==> src/rtl/exposure_sequencer_pkg.sv <==
// Shared constants for the exposure sequencer: register map, CTRL bit
// positions, counter widths and the FSM state type (encoding is visible
// to the host as STATUS[1:0]).
package exposure_sequencer_pkg;

  localparam int unsigned EXP_WIDTH = 24;
  localparam int unsigned PRE_WIDTH = 8;
  localparam logic [7:0]  ID_VALUE  = 8'h12;

  // Register addresses (only addr[2:0] is decoded)
  localparam logic [2:0] ADDR_CTRL      = 3'd0;
  localparam logic [2:0] ADDR_STATUS    = 3'd1;
  localparam logic [2:0] ADDR_EXP0      = 3'd2;
  localparam logic [2:0] ADDR_EXP1      = 3'd3;
  localparam logic [2:0] ADDR_EXP2      = 3'd4;
  localparam logic [2:0] ADDR_PRESCALE  = 3'd5;
  localparam logic [2:0] ADDR_FRAME_CNT = 3'd6;
  localparam logic [2:0] ADDR_ID        = 3'd7;

  // CTRL write bits
  localparam int unsigned CTRL_START   = 0;
  localparam int unsigned CTRL_ABORT   = 1;
  localparam int unsigned CTRL_CLR_ERR = 2;

  typedef enum logic [1:0] {
    ST_IDLE    = 2'd0,
    ST_EXPOSE  = 2'd1,
    ST_RO_REQ  = 2'd2,
    ST_RO_WAIT = 2'd3
  } state_e;

endpackage

==> src/rtl/exposure_timer.sv <==
// Exposure timer: prescaler plus exposure-tick down-counter.
// Ports:
//   clk, rst          clock, synchronous active-high reset
//   load_i            capture exp_time_i / prescale_i and restart counting
//   enable_i          count while high
//   abort_i           clear counters (highest priority)
//   exp_time_i        number of prescaled ticks in the exposure
//   prescale_i        tick period minus one, in clk cycles
//   last_tick_c_o     combinational: this cycle ends the final tick
module exposure_timer
  import exposure_sequencer_pkg::*;
(
  input  logic                 clk,
  input  logic                 rst,
  input  logic                 load_i,
  input  logic                 enable_i,
  input  logic                 abort_i,
  input  logic [EXP_WIDTH-1:0] exp_time_i,
  input  logic [PRE_WIDTH-1:0] prescale_i,
  output logic                 last_tick_c_o
);

  logic [PRE_WIDTH-1:0] prescale_q, prescale_d;
  logic [PRE_WIDTH-1:0] pre_cnt_q, pre_cnt_d;
  logic [EXP_WIDTH-1:0] tick_cnt_q, tick_cnt_d;

  // Next-state: prescaler counts PRESCALE..0, each wrap consumes one tick
  always_comb begin
    prescale_d = prescale_q;
    pre_cnt_d  = pre_cnt_q;
    tick_cnt_d = tick_cnt_q;
    if (abort_i) begin
      pre_cnt_d  = '0;
      tick_cnt_d = '0;
    end else if (load_i) begin
      prescale_d = prescale_i;
      pre_cnt_d  = prescale_i;
      tick_cnt_d = exp_time_i;
    end else if (enable_i && (tick_cnt_q != '0)) begin
      if (pre_cnt_q == '0) begin
        pre_cnt_d  = prescale_q;
        tick_cnt_d = tick_cnt_q - EXP_WIDTH'(1);
      end else begin
        pre_cnt_d = pre_cnt_q - PRE_WIDTH'(1);
      end
    end
  end

  always_ff @(posedge clk) begin
    if (rst) begin
      prescale_q <= '0;
      pre_cnt_q  <= '0;
      tick_cnt_q <= '0;
    end else begin
      prescale_q <= prescale_d;
      pre_cnt_q  <= pre_cnt_d;
      tick_cnt_q <= tick_cnt_d;
    end
  end

  // Final clk cycle of the final tick: lets the FSM drop expose on this edge
  assign last_tick_c_o = enable_i && (pre_cnt_q == '0) && (tick_cnt_q == EXP_WIDTH'(1));

endmodule

==> src/rtl/exposure_sequencer.sv <==
// Exposure sequencer: host register file behind the SPI slave plus a
// one-frame-per-START sequencer (expose, readout request, completion).
// Ports:
//   clk, rst                    clock, synchronous active-high reset
//   addr, write_data            register address / write payload
//   write_data_flag             level strobe, rising edge = write
//   read_data_flag              level strobe, rising edge = read
//   read_data                   registered read result
//   sensor_expose               high during the exposure window
//   readout_start               one-cycle readout request
//   readout_busy, readout_done  readout datapath handshake
//   frame_ready                 sticky frame-complete flag (STATUS[2])
module exposure_sequencer
  import exposure_sequencer_pkg::*;
(
  input  logic       clk,
  input  logic       rst,
  input  logic [7:0] addr,
  input  logic [7:0] write_data,
  input  logic       write_data_flag,
  input  logic       read_data_flag,
  output logic [7:0] read_data,
  output logic       sensor_expose,
  output logic       readout_start,
  input  logic       readout_busy,
  input  logic       readout_done,
  output logic       frame_ready
);

  state_e               state_q;
  logic                 wr_prev_q, rd_prev_q;
  logic [7:0]           read_data_q;
  logic [EXP_WIDTH-1:0] exp_time_q;
  logic [PRE_WIDTH-1:0] prescale_q;
  logic [7:0]           frame_cnt_q;
  logic                 frame_ready_q, overrun_q;
  logic                 expose_q, ro_start_q;

  logic       wr_edge_c, rd_edge_c, ctrl_wr_c;
  logic       start_c, abort_c, clr_err_c;
  logic [7:0] rd_mux_c;
  logic       last_tick_c;
  logic       unused_addr_bits;

  assign unused_addr_bits = ^addr[7:3];

  // Strobe edge detect and CTRL / read decode
  always_comb begin
    wr_edge_c = write_data_flag & ~wr_prev_q;
    rd_edge_c = read_data_flag & ~rd_prev_q;
    ctrl_wr_c = wr_edge_c && (addr[2:0] == ADDR_CTRL);
    abort_c   = ctrl_wr_c && write_data[CTRL_ABORT];
    // ABORT in the same write suppresses START
    start_c   = ctrl_wr_c && write_data[CTRL_START] && !write_data[CTRL_ABORT];
    clr_err_c = ctrl_wr_c && write_data[CTRL_CLR_ERR];
    rd_mux_c  = 8'h00;
    case (addr[2:0])
      ADDR_STATUS:    rd_mux_c = {4'b0000, overrun_q, frame_ready_q, state_q};
      ADDR_EXP0:      rd_mux_c = exp_time_q[7:0];
      ADDR_EXP1:      rd_mux_c = exp_time_q[15:8];
      ADDR_EXP2:      rd_mux_c = exp_time_q[23:16];
      ADDR_PRESCALE:  rd_mux_c = prescale_q;
      ADDR_FRAME_CNT: rd_mux_c = frame_cnt_q;
      ADDR_ID:        rd_mux_c = ID_VALUE;
      default:        rd_mux_c = 8'h00;
    endcase
  end

  exposure_timer u_timer (
    .clk          (clk),
    .rst          (rst),
    .load_i       (start_c && (state_q == ST_IDLE)),
    .enable_i     (state_q == ST_EXPOSE),
    .abort_i      (abort_c),
    .exp_time_i   (exp_time_q),
    .prescale_i   (prescale_q),
    .last_tick_c_o(last_tick_c)
  );

  // Register file, status flags and frame FSM
  always_ff @(posedge clk) begin
    if (rst) begin
      state_q       <= ST_IDLE;
      wr_prev_q     <= 1'b0;
      rd_prev_q     <= 1'b0;
      read_data_q   <= 8'h00;
      exp_time_q    <= '0;
      prescale_q    <= '0;
      frame_cnt_q   <= 8'h00;
      frame_ready_q <= 1'b0;
      overrun_q     <= 1'b0;
      expose_q      <= 1'b0;
      ro_start_q    <= 1'b0;
    end else begin
      wr_prev_q  <= write_data_flag;
      rd_prev_q  <= read_data_flag;
      ro_start_q <= 1'b0;

      if (wr_edge_c) begin
        case (addr[2:0])
          ADDR_EXP0:     exp_time_q[7:0]   <= write_data;
          ADDR_EXP1:     exp_time_q[15:8]  <= write_data;
          ADDR_EXP2:     exp_time_q[23:16] <= write_data;
          ADDR_PRESCALE: prescale_q        <= write_data;
          default:       ;
        endcase
      end

      if (rd_edge_c) begin
        read_data_q <= rd_mux_c;
        if (addr[2:0] == ADDR_STATUS) frame_ready_q <= 1'b0;
      end

      if (clr_err_c) overrun_q <= 1'b0;
      if (start_c && (state_q != ST_IDLE)) overrun_q <= 1'b1;

      // Later assignment to frame_ready_q lets readout_done win over a STATUS read
      if (abort_c) begin
        state_q  <= ST_IDLE;
        expose_q <= 1'b0;
      end else begin
        case (state_q)
          ST_IDLE: begin
            if (start_c) begin
              if (exp_time_q != '0) begin
                state_q  <= ST_EXPOSE;
                expose_q <= 1'b1;
              end else begin
                state_q <= ST_RO_REQ;
              end
            end
          end
          ST_EXPOSE: begin
            if (last_tick_c) begin
              state_q  <= ST_RO_REQ;
              expose_q <= 1'b0;
            end
          end
          ST_RO_REQ: begin
            if (!readout_busy) begin
              ro_start_q <= 1'b1;
              state_q    <= ST_RO_WAIT;
            end
          end
          ST_RO_WAIT: begin
            if (readout_done) begin
              frame_cnt_q   <= frame_cnt_q + 8'd1;
              frame_ready_q <= 1'b1;
              state_q       <= ST_IDLE;
            end
          end
          default: state_q <= ST_IDLE;
        endcase
      end
    end
  end

  assign read_data     = read_data_q;
  assign sensor_expose = expose_q;
  assign readout_start = ro_start_q;
  assign frame_ready   = frame_ready_q;

endmodule

==> config.mk <==
export PLATFORM = ihp-sg13g2
export DESIGN_NAME = exposure_sequencer
export DESIGN_NICKNAME = d
export VERILOG_FILES = /design/src/rtl/exposure_sequencer_pkg.sv /design/src/rtl/exposure_timer.sv /design/src/rtl/exposure_sequencer.sv
export SDC_FILE = /design/constraint.sdc
export NUM_CORES = 1
export LEC_CHECK = 0
export ABC_AREA = 1
export BUFFER_PORTS_ARGS = -buffer_cell sg13g2_buf_2
export CAP_MARGIN = 40
export CORE_UTILIZATION = 40
export DETAILED_ROUTE_END_ITERATION = 10
export GPL_TIMING_DRIVEN = 0
export SLEW_MARGIN = 10
export SYNTH_ARGS = -nofsm -noshare
export SYNTH_HDL_FRONTEND = slang
export SYNTH_SLANG_ARGS = --single-unit
==> constraint.sdc <==
create_clock -name clk -period 3.5 [get_ports clk]
set_clock_uncertainty 0.15 [all_clocks]
set_input_delay 0 -clock clk [delete_from_list [all_inputs] [get_ports clk]]
set_output_delay 0 -clock clk [all_outputs]
set_load 0.02 [all_outputs]
### Word-level counts from Yosys, hierarchy flattened

Cells that the tools add are included.

| word-level totals | value |
|---|---|
| input port bits | 22 |
| register bits after elaboration | 96 |
| output and inout bits | 11 |

| operators by class | value |
|---|---|
| reductions and logical operators | 32 |
| add/subtract/negate cells | 3 |
| muxes and demuxes | 25 |
| eq/ne operators | 16 |
| bitwise gates (word level) | 6 |

Operators by type and width:

| cell | number |
|---|---|
| two-way mux 24 bit | 3 |
| case mux 8 bit (7 select lines) | 1 |
| nonzero test 24 bit | 2 |
| == test 24 x 1 -> 1 bit (second input constant) | 1 |
| two-way mux 8 bit | 3 |
| subtractor 24 x 1 -> 24 bit (second input constant) | 1 |
| == test 3 bit (second input constant) | 4 |
| AND reduction 2 bit | 6 |
| two-way mux 1 bit | 11 |
| logical AND 1 bit | 10 |
| two-way mux 2 bit | 5 |
| nonzero test 2 bit | 5 |
| adder 8 x 1 -> 8 bit (second input constant) | 1 |
| logical NOT 8 bit | 1 |
| inequality test 2 bit (second input constant) | 4 |
| case mux 2 bit (4 select lines) | 1 |
| AND reduction 4 bit | 2 |
| subtractor 8 x 1 -> 8 bit (second input constant) | 1 |
| == test 3 x 2 -> 1 bit (second input constant) | 2 |
| == test 2 bit (second input constant) | 2 |
| NOT 1 bit | 4 |
| == test 3 x 1 -> 1 bit (second input constant) | 1 |
| logical NOT 3 bit | 1 |
| AND reduction 3 bit | 1 |
| 8 further kinds | 9 |

### Longest topological paths before layout

Gate-level depths: netlist (run 1).

| depth | value |
|---|---|
| depth in word-level cells | 8 |
| gate-level depth with buffers | 14 |
| gate-level depth less buffers | 12 |

### Modules after synthesis

A second synthesis (run 1) with hierarchy kept.

| second synthesis, totals | value |
|---|---|
| cells, all modules | 756 |
| area, all modules | 10,171.5 µm² |

By module, submodules not included:

| module | area an instance (µm²) | cells an instance | seq. area each (µm²) | instances |
|---|---|---|---|---|
| exposure_sequencer | 5,298.0 | 360 | 2,743.4 | 1 |
| exposure_timer | 4,873.4 | 396 | 1,959.6 | 1 |

### Least setup slack after synthesis (run 1)

OpenSTA, ideal clock, no wires.

| timing path | value |
|---|---|
| path kind | register to register |
| start point | register u_timer.tick_cnt_q[0] |
| end point | register u_timer.tick_cnt_q[9] |
| library setup time | 0.126 ns |
| stages on the path, launching flop included | 15 |
| buffers on the path | 3 |
| arrival time | 1.264 ns |
| setup slack | 1.959 ns |
| cells stage by stage | dfrbpq_1 nor2_2 nand2_2 nor2_2 nand2_2 nor2_2 buf_8 nand3_1 nand2_2 nand2_2 nand2_2 buf_8 buf_16 nand2_2 a21oi_2 |

| on the way | value |
|---|---|
| longest elaborated chain between the ends | 4 |
| elaborated cells between the ends (all ways) | 8 |
| those cells by class | 1 x add/sub; 3 x mux; 4 x reduce/logical |

RTL lines:

| item | RTL line | text |
|---|---|---|
| from (decl) | exposure_timer.sv:25 | `logic [EXP_WIDTH-1:0] tick_cnt_q, tick_cnt_d;` |
| from (signal assigned) | exposure_timer.sv:57 | `tick_cnt_q <= tick_cnt_d;` |
| subtractor 24 x 1 -> 24 bit / nonzero test 24 bit (equally long branches) | exposure_timer.sv:42, exposure_timer.sv:39 |  |
| two-way mux 24 bit / logical AND 1 bit (equally long branches) | exposure_timer.sv:40, exposure_timer.sv:39 |  |
| two-way mux 24 bit / nonzero test 2 bit (equally long branches) | - |  |
| two-way mux 24 bit / AND reduction 2 bit (equally long branches) | - |  |

Several ways; a longest one is shown, not always the timed one. The select of a mux whose other input is x is not followed.
A chain may end at the register's enable or synchronous reset.

### Worst setup path in the final report (run 1)

| timing path | value |
|---|---|
| start point | register u_timer.tick_cnt_q[0] |
| end point | register u_timer.tick_cnt_q[7] |

Same word-level chain as after synthesis.

==> results of run 1 <==
[placed cells by master, fill, tap and decap left out, drive strengths merged, types with 5 or more instances in the layout]
master and count:
nand2b 12, nand2 104, nand4 5, nor3 34
dlygate4sd3 22, a22oi 16, tiehi 96, nand3 25
xor2 5, nor2 110, a21oi 92, o21ai 51
inv 84, xnor2 8, buf 103, nor2b 27
dfrbpq 96
[logic make-up after synthesis]
family | Yosys count
AOI/OAI and AO/OA | 162
xor gates and xnor gates | 13
buffers and inverters | 115
DFF | 96
other | 1
and+or+nand+nor | 329
[sequential cells by signal (all words and copies together), names as in the netlist, 2 cells and up]
register            cells
u_timer.pre_cnt_q       8
exp_time_q             24
frame_cnt_q             8
read_data               8
u_timer.prescale_q      8
u_timer.tick_cnt_q     24
prescale_q              8
state_q                 2
[power groups by stage]
| stage | Sequential, mW | Clock, mW | Combinational (mW) |
|---|---|---|---|
| after floorplan | 1.70 | 0 | 0.986 |
| after global placement | 1.71 | 0 | 1.17 |
| after detailed placement | 1.71 | 0 | 1.21 |
| after CTS | 1.70 | 1.03 | 1.23 |
| after global routing | 1.71 | 1.06 | 1.39 |
| final | 1.70 | 1.01 | 1.24 |
[per-layer routing]
layer	track usage	vias to the layer above	wire length, um
Metal4	0	2	1080
Metal5	0	-	9
Metal1	-	2700	-
Metal3	0.123	132	9530
Metal2	0.193	2259	10900
[through the flow]
stage | hold slack (ps) | std cells
floorplan | -89.9 | 811
global placement | -11.4 | 836
detailed placement | -6.99 | 866
CTS | 62.5 | 905
global route | 67.3 | 905
finish | 86.2 | 905
[path summary, 6_finish.rpt]
check | endpoint | slack (ps) | cells past startpoint
max | u_timer.tick_cnt_q[7] | 870 | 17
min reg2reg | u_timer.tick_cnt_q[15] | 150 | 2
max reg2reg | u_timer.tick_cnt_q[7] | 870 | 17
min | rd_prev_q | 90 | 4
[layout make-up]
type | count | area [um^2] | area share
Sequential cell | 96 | 4700 | 0.378
Clock buffer | 17 | 749 | 0.0603
Timing Repair Buffer | 77 | 804 | 0.0647
Buffer | 31 | 410 | 0.0330
Inverter | 84 | 463 | 0.0372
Tie cell | 96 | 697 | 0.0560
Multi-Input combinational cell | 504 | 4610 | 0.371
[tightest hold or removal path: stages]
cell and delay [ps]:
dlygate4sd3_1 360, buf_2 70, inv_1 40, nor2_1 30
[timing repair]
action / 4_1_cts / 5_1_grt
endpoints found under the setup margin: 0 / 0
setup buffers: 0 / 0
hold buffers: 22 / 0
endpoints found under the hold margin: 57 / 0
==> reports/metrics.cfg, run 1 <==
[worst_setup_path]
crit_slowest_cell = buf_1
path_buf_inv = 6
cpMostUsedCell = nand2_2
crit_required_ps = 3510
startpoint_type = flop
crit_chain = nor2_2, nand2_2, nor2_2, nand2_2, nor2_2, buf_8, buf_1, nand3_1, nand2_2, nand2_2, nand2_2, buf_8, buf_1, buf_16, buf_1, nor2b_2, nor3_2
arrival_ps = 2640
r2r_start = u_timer.tick_cnt_q[0]
slowest_delay_ps = 260
startpoint = u_timer.tick_cnt_q[0]
worstPathMaxFanout = 8
cp-end-kind = flop
cp_top_family = simple AND/OR/NAND/NOR gates
crit_type = flop to flop

[power_and_ir_drop]
ir_drop_mv = 6.56
swShare = 0.265
combPwrFrac = 0.314
intPower_mw = 2.90
clkPwrFrac = 0.256
p_sw_mw = 1.05
seqPwrFrac = 0.430
finalPower_mw = 3.94
p_leak_nw = 822
power_density_mw_per_mm2 = 317

[cells_and_area]
fin_area_mm2 = 0.0124
diodes = 0
utilization = 0.505
drive_gt1_frac = 0.129
area_growth_pct = 22.0
final_nets = 929
fillers = 1459

[clock_tree]
cts.reportedPaths.clkPinSlew_ps = 30
clk_latency_ps = 300
clock_path_buffers = 2
cts_num_sinks = 96
ctsResizeCount = 0
cts_made_buffers = 17
cts-htree-levels = 4
root_buffer = buf_8
tritoncts = built

[timing]
slew-limit-headroom = 0.874
max_freq_ghz = 0.380
finalSetupViolations = 0
tightest_slew_ps = 315
fanout_violations = 1
fin_tns_setup_ps = 0
drv_slew = 0
finalHoldViolCount = 0
rsz0062_at_grt = false
fin_crit_ps = 2630
fin_crit_sh = 0.753
setup_slack_ps = 866

[yosys]
synth_xor_area_frac = 0.0185
postSynthCellCount = 716
synth_comb_area_leader = simple AND/OR/NAND/NOR gates
synth-simple-area-share = 0.281
synth_largest_area_cell = dfrbpq_1
synth.most_common_cell = nor2_1
syn_area_per_cell_um2 = 14.2
muxShareOfSynthArea = 0
ys_seq_area_frac = 0.462
netlist.area_leader.share = 0.462
ys_ff_latch = 96
ys.flop_type = dfrbpq_1
yosys_warnings = 1
synth_compound_area_frac = 0.152
ys_types = 32
synth.area.top_cells = dfrbpq_1 (46%), a21oi_1 (7.6%), nor2_1 (7.0%)
synth_common_cells = nor2_1 (98), dfrbpq_1 (96), nand2_1 (94), a21oi_1 (85), inv_1 (81)
synth_area_mm2 = 0.0102

[worst_hold_path]
hold_path.class = input pin to flop
hp-start = read_data_flag

[floorplan]
num_rows = 41
die_h_um = 195
die-area_mm2 = 0.0379
ioPinCount = 33
core-area_mm2 = 0.0246
taps = 0
die_x_um = 195
initial_core_util = 0.414

[placed_design]
dp_slack_ps = 867
placed_area_mm2 = 0.0113
routabilityCongestion = 0.510
numPortBuffers = 25
post-dp-hpwl_um = 16900

[global_route]
grt_max_degree = 17
grt_pass1_vias = 5230
grt_pass1_wl_um = 33700
groute.usage.overall = 0.0771
grt-ovfl-total = 0
grt_antenna_before_repair = 0

[status]
status = complete, but fails checks
violations = fanout limit

[routing]
wirelength_um = 21500
post_drt_via_cell_ratio = 5.63
ant_nets = 0
dr.pass1.iters = 4
vias = 5093
wl_per_cell_um = 23.8
drcViolationCount = 0
drtIter0Drc = 307

[job]
maxCapViolCount = 0

(Power assumes the default switching activity.)
==> run 2, diff against run 1 <==
- clock period: 3.5 -> 2.65 ns (I/O delays scaled with it)
==> run 2 against run 1 <==
The run still ends with fanout limit unresolved. Critical path depth rose by 1. Design area rose by 0.19%. Hold slack improved by 0.91 ps. Critical endpoint unchanged. Largest cell class unchanged.
==> reports/metrics.cfg, run 2 (synthesized netlist as in run 1, its figures left out) <==
[status]
status = complete, but fails checks  ; unchanged
violations = fanout limit  ; unchanged

[worst_setup_path]
cp-end-kind = flop  ; unchanged
arrival_ps = 2480  ; was 2640 ps
cp_top_family = simple AND/OR/NAND/NOR gates  ; unchanged
crit_required_ps = 2660  ; was 3510 ps
slowest_delay_ps = 240  ; was 260 ps
cpMostUsedCell = nand2_2  ; unchanged
path_buf_inv = 7  ; was 6
reg2reg_slack_ps = 170  ; was 870 ps
worstPathMaxFanout = 8  ; unchanged
r2r_start = u_timer.tick_cnt_q[0]  ; unchanged
startpoint_type = flop  ; unchanged
crit_slowest_cell = buf_1  ; unchanged
reg2reg_to = u_timer.tick_cnt_q[7]  ; unchanged
crit_chain = nor2_2, nand2_2, nor2_2, nand2_2, nor2_2, buf_8, buf_1, nand3_1, buf_4, nand2_2, nand2_2, nand2_2, buf_8, buf_2, buf_16, buf_1, nor2b_2, nor3_2  ; was nor2_2, nand2_2, nor2_2, nand2_2, nor2_2, buf_8, buf_1, nand3_1, nand2_2, nand2_2, nand2_2, buf_8, buf_1, buf_16, buf_1, nor2b_2, nor3_2
reg2reg_depth = 18  ; was 17
crit_type = flop to flop  ; unchanged

[cells_and_area]
multi_input_area_mm2 = 0.00461  ; unchanged
ff_latch_area_mm2 = 0.00470  ; unchanged
final_cell_mix = nor2_1 (98), dfrbpq_1 (96), tiehi (96), nand2_1 (94), a21oi_1 (85)  ; unchanged
final_nets = 931  ; was 929
fillers = 1460  ; was 1459
area_growth_pct = 22.2  ; was 22.0%
reg.largest.list = exp_time_q (24), u_timer.tick_cnt_q (24)  ; unchanged
layout_commonest_cell = nor2_1  ; unchanged
drive_gt1_frac = 0.131  ; was 0.129
final_cells = 907  ; was 905
diodes = 0  ; unchanged
utilization = 0.506  ; was 0.505

[clock_tree]
root_buffer = buf_8  ; unchanged
cts-htree-levels = 4  ; unchanged
cts.reportedPaths.clkPinSlew_ps = 30  ; about the same
clock_path_buffers = 2  ; unchanged
cts_num_sinks = 96  ; unchanged
cts_made_buffers = 17  ; unchanged
tritoncts = built  ; unchanged
clk_latency_ps = 300  ; about the same

[routing]
post_drt_via_cell_ratio = 5.64  ; was 5.63
drtIter0Drc = 297  ; was 307
wl_per_cell_um = 23.8  ; about the same
dr.pass1.iters = 5  ; was 4
drcViolationCount = 0  ; unchanged
vias = 5119  ; was 5093
ant_nets = 0  ; unchanged
wirelength_um = 21600  ; was 21500 um

[floorplan]
core-area_mm2 = 0.0246  ; unchanged
ioPinCount = 33  ; unchanged
die_x_um = 195  ; unchanged
taps = 0  ; unchanged
die_h_um = 195  ; unchanged
num_rows = 41  ; unchanged
die-area_mm2 = 0.0379  ; unchanged
initial_core_util = 0.414  ; unchanged

[job]
maxCapViolCount = 0  ; unchanged

[placed_design]
dpl.cell_count = 866  ; unchanged
routabilityCongestion = 0.510  ; unchanged
post-dp-hpwl_um = 16900  ; unchanged
dp_slack_ps = 16.7  ; was 867 ps
numPortBuffers = 25  ; unchanged

[timing]
rsz0062_at_grt = false  ; unchanged
slew-limit-headroom = 0.878  ; was 0.874
fanout_violations = 1  ; unchanged
finalSetupViolations = 0  ; unchanged
drv_slew = 0  ; unchanged
fin_crit_ps = 2480  ; was 2630 ps
finalHoldViolCount = 0  ; unchanged
tightest_slew_ps = 307  ; was 315 ps
fin_crit_sh = 0.935  ; was 0.753
fin_tns_setup_ps = 0  ; unchanged
max_freq_ghz = 0.404  ; was 0.380 GHz
setup_slack_ps = 172  ; was 866 ps

[global_route]
grt_pass1_wl_um = 33700  ; unchanged
grt-ovfl-total = 0  ; unchanged
groute.usage.overall = 0.0771  ; unchanged
grt_pass1_vias = 5230  ; unchanged
grt_antenna_before_repair = 0  ; unchanged
grt_max_degree = 17  ; unchanged

[worst_hold_path]
hp-start = read_data_flag  ; unchanged
hold_path.class = input pin to flop  ; unchanged
worst_hold_path.endpoint = rd_prev_q  ; unchanged
whs_path_depth = 4  ; unchanged

[power_and_ir_drop]
ir_drop_mv = 8.66  ; was 6.56 mV
power_density_mw_per_mm2 = 421  ; was 317 mW/mm^2
p_leak_nw = 820  ; was 822 nW

==> run 2: how the worst max path moves through the flow <==
stage                                     start  cells past startpoint  slack, ps                    end
final                     u_timer.tick_cnt_q[0]                     18        170  u_timer.tick_cnt_q[7]
after global routing      u_timer.tick_cnt_q[0]                     18         10  u_timer.tick_cnt_q[7]
after CTS                 u_timer.tick_cnt_q[0]                     17          4  u_timer.tick_cnt_q[7]
after detailed placement  u_timer.tick_cnt_q[0]                     17         20  u_timer.tick_cnt_q[7]
after global placement    u_timer.tick_cnt_q[0]                     14        820  u_timer.tick_cnt_q[5]
after floorplan           u_timer.tick_cnt_q[0]                     14       1110  u_timer.tick_cnt_q[9]
==> run 2: layout make-up <==
class / count / share of cell area
buffer: 31 / 0.0329
inverter: 84 / 0.0371
clock buffer: 17 / 0.0602
timing repair buffer: 79 / 0.0664
tie: 96 / 0.0559
multi-input combinational: 504 / 0.370
sequential: 96 / 0.378
==> run 2: what timing repair did <==
item | 4_1_cts | 5_1_grt
endpoints found under the hold margin | 57 | 0
setup endpoints to repair | 0 | 16
hold buffers | 22 | 0
resized for setup | 0 | 1
setup buffers | 0 | 2
==> run 2: routing by layer <==
metal	vias to the layer above	routed length, um	GRT usage
Metal1	2702	-	-
Metal2	2284	11100	0.193
Metal3	133	9590	0.123
Metal4	0	873	0
Metal5	-	0	0
==> run 2: stage by stage <==
stage                     hold slack [ps]  power [mW]  cell area [um^2]
after floorplan                     -89.9        3.54             10900
after global placement              -11.4        3.81             11100
after detailed placement            -6.99        3.86             11300
after CTS                            62.5        5.23             12400
after global routing                 67.3        5.53             12500
final                                87.1        5.25             12500
==> run 2: where the power goes <==
group / switching, mW / internal [mW]
Sequential: 0.0823 / 2.16
Combinational: 0.883 / 0.790
Clock: 0.429 / 0.903
==> run 2: worst min-delay path, cell delays in order <==
cell and delay [ps]:
dlygate4sd3_1 360, buf_2 70, inv_1 40, nor2_1 30
